**config.mk**
```make
export PLATFORM = asap7
export DESIGN_NAME = rtype_issue
export DESIGN_NICKNAME = d
export VERILOG_FILES = /design/src/rtl/rtype_issue.sv
export SDC_FILE = /design/constraint.sdc
export NUM_CORES = 2
export LEC_CHECK = 0
export BUFFER_PORTS_ARGS = -buffer_cell BUFx2_ASAP7_75t_R
export CORE_UTILIZATION = 57
export CORNER = BC
export DETAILED_ROUTE_END_ITERATION = 10
export PLACE_DENSITY = 0.9
export REMOVE_ABC_BUFFERS = 1
export SETUP_SLACK_MARGIN = 15.0
export SLEW_MARGIN = 20
export SYNTH_ARGS = -nofsm -noshare
export SYNTH_HDL_FRONTEND = slang
export SYNTH_SLANG_ARGS = --single-unit
```
**constraint.sdc**
```tcl
# times in ps, capacitances in fF
create_clock -name clock -period 420 [get_ports clock]
set_input_delay 126 -clock clock [delete_from_list [all_inputs] [get_ports clock]]
set_output_delay 126 -clock clock [all_outputs]
set_load 2 [all_outputs]
```
**src/rtl/rtype_issue.sv**
```systemverilog
// R-type issue/writeback stage: decode, regfile read, ALU drive, write-back.
// Optional OP-IMM support is enabled with `define RTYPE_ISSUE_OP_IMM_EN.
module rtype_issue #(
  parameter int ALU_LATENCY = 1
) (
  input  logic        clock,
  input  logic        reset_n,
  input  logic        instr_valid,
  output logic        instr_ready,
  input  logic [31:0] instr,
  output logic        alu_enable,
  output logic [2:0]  alu_funct3,
  output logic [6:0]  alu_funct7,
  output logic [31:0] alu_operand_1,
  output logic [31:0] alu_operand_2,
  input  logic [31:0] alu_result,
  output logic        retire_valid,
  output logic [4:0]  retire_rd,
  output logic [31:0] retire_data,
  output logic        illegal_instr,
  input  logic        debug_we,
  input  logic [4:0]  debug_addr,
  input  logic [31:0] debug_wdata,
  output logic [31:0] debug_rdata
);

  localparam logic [6:0] OP_REG = 7'b0110011;
  localparam logic [6:0] OP_IMM = 7'b0010011;
  localparam logic [3:0] CNT_INIT = 4'(ALU_LATENCY - 1);

  typedef enum logic [2:0] {
    IDLE,
    REJECT,
    READ,
    EXEC,
    WB
  } state_t;

  state_t      state;
  state_t      state_nxt;
  logic [31:7] ir;
  logic [3:0]  cnt;
  logic [31:0] regs [32];
  logic        hs;
  logic        legal;
  logic [31:0] op2_nxt;
  logic [6:0]  f7_nxt;

  wire [6:0] in_op = instr[6:0];
  wire [2:0] in_f3 = instr[14:12];
  wire [6:0] in_f7 = instr[31:25];
  wire [4:0] rd    = ir[11:7];
  wire [4:0] rs1   = ir[19:15];
  wire [4:0] rs2   = ir[24:20];

`ifdef RTYPE_ISSUE_OP_IMM_EN
  logic imm_op;
`endif

  assign hs            = instr_valid & instr_ready;
  assign instr_ready   = (state == IDLE);
  assign alu_enable    = (state == EXEC);
  assign retire_valid  = (state == WB);
  assign illegal_instr = (state == REJECT);
  assign debug_rdata   = (debug_addr == 5'd0) ? 32'd0 : regs[debug_addr];

  always_comb begin
    legal = 1'b0;
    unique case (1'b1)
      (in_op == OP_REG): begin
        legal = (in_f7 == 7'h00) ||
                ((in_f7 == 7'h20) &&
                 ((in_f3 == 3'b000) || (in_f3 == 3'b101)));
      end
`ifdef RTYPE_ISSUE_OP_IMM_EN
      (in_op == OP_IMM): begin
        legal = 1'b1;
        if (in_f3 == 3'b001)
          legal = (in_f7 == 7'h00);
        else if (in_f3 == 3'b101)
          legal = (in_f7 == 7'h00) || (in_f7 == 7'h20);
      end
`endif
      default: legal = 1'b0;
    endcase
  end

  // Second operand and funct7 as presented to the ALU in EXEC.
  always_comb begin
    op2_nxt = regs[rs2];
    f7_nxt  = ir[31:25];
`ifdef RTYPE_ISSUE_OP_IMM_EN
    if (imm_op) begin
      op2_nxt = {{20{ir[31]}}, ir[31:20]};
      if ((ir[14:12] != 3'b001) && (ir[14:12] != 3'b101))
        f7_nxt = 7'h00;
    end
`endif
  end

  always_ff @(posedge clock or negedge reset_n) begin
    if (!reset_n) state <= IDLE;
    else          state <= state_nxt;
  end

  always_comb begin
    state_nxt = state;
    unique case (state)
      IDLE:    if (hs) state_nxt = legal ? READ : REJECT;
      REJECT:  state_nxt = IDLE;
      READ:    state_nxt = EXEC;
      EXEC:    if (cnt == 4'd0) state_nxt = WB;
      WB:      state_nxt = IDLE;
      default: state_nxt = IDLE;
    endcase
  end

  always_ff @(posedge clock or negedge reset_n) begin
    if (!reset_n) begin
      ir            <= '0;
      cnt           <= '0;
      alu_funct3    <= '0;
      alu_funct7    <= '0;
      alu_operand_1 <= '0;
      alu_operand_2 <= '0;
      retire_rd     <= '0;
      retire_data   <= '0;
`ifdef RTYPE_ISSUE_OP_IMM_EN
      imm_op        <= 1'b0;
`endif
      for (int i = 0; i < 32; i++) regs[i] <= '0;
    end else begin
      case (state)
        IDLE: begin
          if (hs) begin
            ir <= instr[31:7];
`ifdef RTYPE_ISSUE_OP_IMM_EN
            imm_op <= (in_op == OP_IMM);
`endif
          end else if (debug_we && (debug_addr != 5'd0)) begin
            regs[debug_addr] <= debug_wdata;
          end
        end
        READ: begin
          alu_operand_1 <= regs[rs1];
          alu_operand_2 <= op2_nxt;
          alu_funct3    <= ir[14:12];
          alu_funct7    <= f7_nxt;
          cnt           <= CNT_INIT;
        end
        EXEC: begin
          if (cnt == 4'd0) begin
            retire_data <= alu_result;
            retire_rd   <= rd;
          end else begin
            cnt <= cnt - 4'd1;
          end
        end
        WB: begin
          if (rd != 5'd0) regs[rd] <= retire_data;
        end
        default: ;
      endcase
    end
  end

endmodule

```
==> insert_results.sql <==
INSERT INTO impl_metrics (metric_group, metric, value, unit) VALUES
('outcome', 'run_status', 'complete, but fails checks', ''),
('outcome', 'failed_checks', 'setup timing', ''),
('floorplan', 'initial_utilization', '57.3', '%'),
('sta', 'layout_min_cycle_time', '480', 'ps'),
('sta', 'timing.final.max_slew_violations', '0', ''),
('clock_network', 'ctsHtreeMaxLevel', '2', ''),
('floorplan', 'die-height', '49.7', 'um'),
('clock_network', 'clkLatencyLatePin', '92', 'ps'),
('floorplan', 'core_area', '0.00227', 'sq mm'),
('clock_network', 'clk_path_buf_depth', '3', ''),
('power', 'power', '14.1', 'mW'),
('worst_setup_path', 'timing.reg2reg.setup_slack', '1', 'ps'),
('worst_setup_path', 'worstPathRequired', '294', 'ps'),
('synth', 'seq_area_frac_synth', '33.1', '%'),
('clock_network', 'numCtsBuffers', '61', ''),
('placed_design', 'place_congestion', '0.703', ''),
('cells_and_area', 'diodes', '0', ''),
('power', 'total_leakage_power', '839', 'nW'),
('cells_and_area', 'layout-area-overhead-vs-synth', '8.52', '%'),
('sta', 'setup_viol', '32', ''),
('floorplan', 'chipWidth', '49.7', 'um'),
('routing', 'residual_antenna_violating_net_count_after_detailed_routing', '0', ''),
('routing', 'drt-total-wl', '53000', 'um'),
('cells_and_area', 'finalNetCount', '11300', ''),
('worst_setup_path', 'timing.critical_path.from', 'debug_addr[1]', ''),
('worst_setup_path', 'worst-endpoint-arrival', '354', 'ps'),
('synth', 'yosys.area_share.simple', '18.2', '%'),
('clock_network', 'clock_tree_from_tritoncts', 'done', ''),
('power', 'power.ir.vdd_worst', '6.64', 'mV'),
('sta', 'fmaxAchievable', '2.08', 'GHz'),
('synth', 'cell_area_after_synthesis', '0.00130', 'sq mm'),
('global_routing', 'grtUsageTotal', '24.1', '%'),
('worst_setup_path', 'timing_worst_setup_path_type', 'in2out', ''),
('sta', 'slew_headroom', '13.7', '%'),
('worst_setup_path', 'r2r_cells', '7', ''),
('global_routing', 'grt_pass1_vias', '107000', ''),
('floorplan', 'ios', '252', ''),
('clock_network', 'ctsHoldBuffers', '0', ''),
('synth', 'postSynthAreaPerCell', '0.127', 'sq um'),
('worst_setup_path', 'r2r-start', 'ir[20]$_DFFE_PN0P_', ''),
('sta', 'final.period_utilization', '114', '%'),
('synth', 'dominant_combinational_cell_family_by_area_after_synthesis', 'compound AO/OA/AOI/OAI gates', ''),
('synth', 'synth_adder_area_share', '0', '%'),
('synth', 'yosys_warnings', '1', ''),
('global_routing', 'overflow', '0', ''),
('floorplan', 'fp-row-count', '176', ''),
('global_routing', 'first_pass_grt_wire_length', '71400', 'um'),
('hold_path', 'number_of_cells_on_the_worst_hold_path', '1', ''),
('placed_design', 'detailed_place_hpwl', '33800', 'um'),
('clock_network', 'clock_sink_count', '1135', ''),
('routing', 'drt_first_iter_violations', '6457', ''),
('synth', 'netlist_instances', '10300', ''),
('sta', 'postLayoutSetupSlackWorst', '-59.6', 'ps'),
('routing', 'firstDrtPassIters', '7', ''),
('sta', 'worst-slew-pin-transition', '276', 'ps'),
('worst_setup_path', 'critical_path.startpoint_type', 'input pin', ''),
('sta', 'rsz0062_at_grt', 'yes', ''),
('cells_and_area', 'layout.cells.most_common_list', '1547 x NAND2x1_ASAP7_75t_R, 1135 x DFFASRHQNx1_ASAP7_75t_R, 1135 x TIEHIx1_ASAP7_75t_R', ''),
('synth', 'synth_xor_xnor_area_share', '0.0123', '%'),
('hold_path', 'min_path_type', 'reg2reg', ''),
('power', 'powerDensity', '10000', 'mW/mm^2'),
('cells_and_area', 'ff_latch_area', '430', 'sq um'),
('placed_design', 'placement.io_buffers', '251', ''),
('synth', 'post-synth-top-area-cell', 'DFFASRHQNx1_ASAP7_75t_R', ''),
('synth', 'ys_top_cells_by_area', 'DFFASRHQNx1_ASAP7_75t_R 33%, NAND2x1_ASAP7_75t_R 10%, OA211x2_ASAP7_75t_R 8.9%, OA21x2_ASAP7_75t_R 7.6%, AO32x1_ASAP7_75t_R 6.9%', ''),
('floorplan', 'die-area', '0.00247', 'sq mm'),
('synth', 'synth.top_cell.area_share', '33.1', '%'),
('cells_and_area', 'filler_cell_count', '9886', ''),
('sta', 'timing.final.hold_violations', '0', ''),
('global_routing', 'grt_max_degree', '148', ''),
('cells_and_area', 'multi_input_combinational_cell_area', '741', 'sq um');
worst max-delay path, cell delays in order:
cell,delay (ps)
BUFx12f_ASAP7_75t_R,10
BUFx3_ASAP7_75t_R,20
BUFx12f_ASAP7_75t_R,16
BUFx12f_ASAP7_75t_R,21
NAND2x1_ASAP7_75t_R,9
OA211x2_ASAP7_75t_R,27
OA21x2_ASAP7_75t_R,17
OR4x1_ASAP7_75t_R,26
OR4x1_ASAP7_75t_R,31
BUFx3_ASAP7_75t_R,17
logic make-up after synthesis:
group                  Yosys count
buffers and inverters         2024
AO/OA/AOI/OAI                 4415
other                            1
AND/OR/NAND/NOR               2687
flip-flops                    1135
XOR/XNOR                         1
synth_stat cells:
| master | instances |
|---|---|
| AND5x1_ASAP7_75t_R | 7 |
| INVx2_ASAP7_75t_R | 1 |
| OA21x2_ASAP7_75t_R | 962 |
| AO222x2_ASAP7_75t_R | 64 |
| AO21x1_ASAP7_75t_R | 712 |
| OR4x1_ASAP7_75t_R | 69 |
| AO221x1_ASAP7_75t_R | 177 |
| OR2x2_ASAP7_75t_R | 6 |
| BUFx2_ASAP7_75t_R | 1185 |
| NAND2x1_ASAP7_75t_R | 1550 |
| OR5x1_ASAP7_75t_R | 3 |
| AND4x1_ASAP7_75t_R | 12 |
| AND3x1_ASAP7_75t_R | 101 |
| BUFx6f_ASAP7_75t_R | 14 |
| AOI211x1_ASAP7_75t_R | 64 |
| BUFx4f_ASAP7_75t_R | 22 |
| XOR2x2_ASAP7_75t_R | 1 |
| BUFx3_ASAP7_75t_R | 38 |
| INVx1_ASAP7_75t_R | 761 |
| NAND2x2_ASAP7_75t_R | 1 |
| OAI22x1_ASAP7_75t_R | 63 |
| AO32x1_ASAP7_75t_R | 767 |
| TIEHIx1_ASAP7_75t_R | 1 |
| BUFx5_ASAP7_75t_R | 1 |
| OR3x1_ASAP7_75t_R | 204 |
| AO22x1_ASAP7_75t_R | 438 |
| BUFx12f_ASAP7_75t_R | 2 |
| OAI21x1_ASAP7_75t_R | 16 |
| AND2x2_ASAP7_75t_R | 465 |
| NAND3x1_ASAP7_75t_R | 1 |
| NOR2x1_ASAP7_75t_R | 268 |
| AOI22x1_ASAP7_75t_R | 81 |
| OA211x2_ASAP7_75t_R | 992 |
| DFFASRHQNx1_ASAP7_75t_R | 1135 |
| AOI21x1_ASAP7_75t_R | 79 |
routing by layer:
metal  wire (um)  track usage [%]
M2          9800             43.6
M3         21800             42.8
M4         14100             17.7
M5          6050             15.5
M6           885             1.56
M7           277             1.02
through the flow:
stage                     setup WS [ps]  hold slack [ps]  cells  util [%]  instance area, sq um
final                             -59.6             39.1  11700      62.2                  1410
after global routing              -57.1             39.4  11700      62.2                  1410
after CTS                         -49.9             36.0  11700      62.0                  1410
after detailed placement          -63.0             38.6  11500      60.3                  1370
after global placement            -63.1             38.4  11500      60.3                  1370
after floorplan                   -3387             37.4  10100         -                  1250
report_power, final:
group	internal [mW]	total (mW)	switching, mW
Sequential	4.08	4.89	0.814
Clock	2.32	3.94	1.62
Combinational	2.63	5.26	2.64
Total	9.02	14.1	5.07
how the worst max path moves through the flow:
stage | endpoint | cells past startpoint
floorplan | alu_operand_1[0]$_DFFE_PN0P_ | 6
global placement | debug_rdata[25] | 9
detailed placement | debug_rdata[25] | 9
CTS | debug_rdata[11] | 11
global route | debug_rdata[30] | 11
finish | debug_rdata[0] | 10
state kept, by name, indices dropped and copies added (netlist names), 4 cells and up:
register	cells
retire_data	32
alu_funct7	7
alu_operand_2	32
ir	25
alu_operand_1	32
cnt	4
regs	992
retire_rd	5
cell type report:
cell class | count | area share, %
repair buffers | 992 | 7.65
clock buffers | 91 | 2.27
tie cells | 1135 | 3.52
flip-flops and latches | 1135 | 30.5
multi-input cells | 7103 | 52.5
well taps | 441 | 0.912
inverters | 762 | 2.39
clock inverters | 22 | 0.180
what timing repair did:
action | 4_1_cts | 5_1_grt
setup buffers | 9 | 9
endpoints found under the setup margin | 33 | 32
resized for setup | 48 | 50
cloned | 5 | 5
pin swaps | 4 | 26
Power figures use the tool's default switching activity.
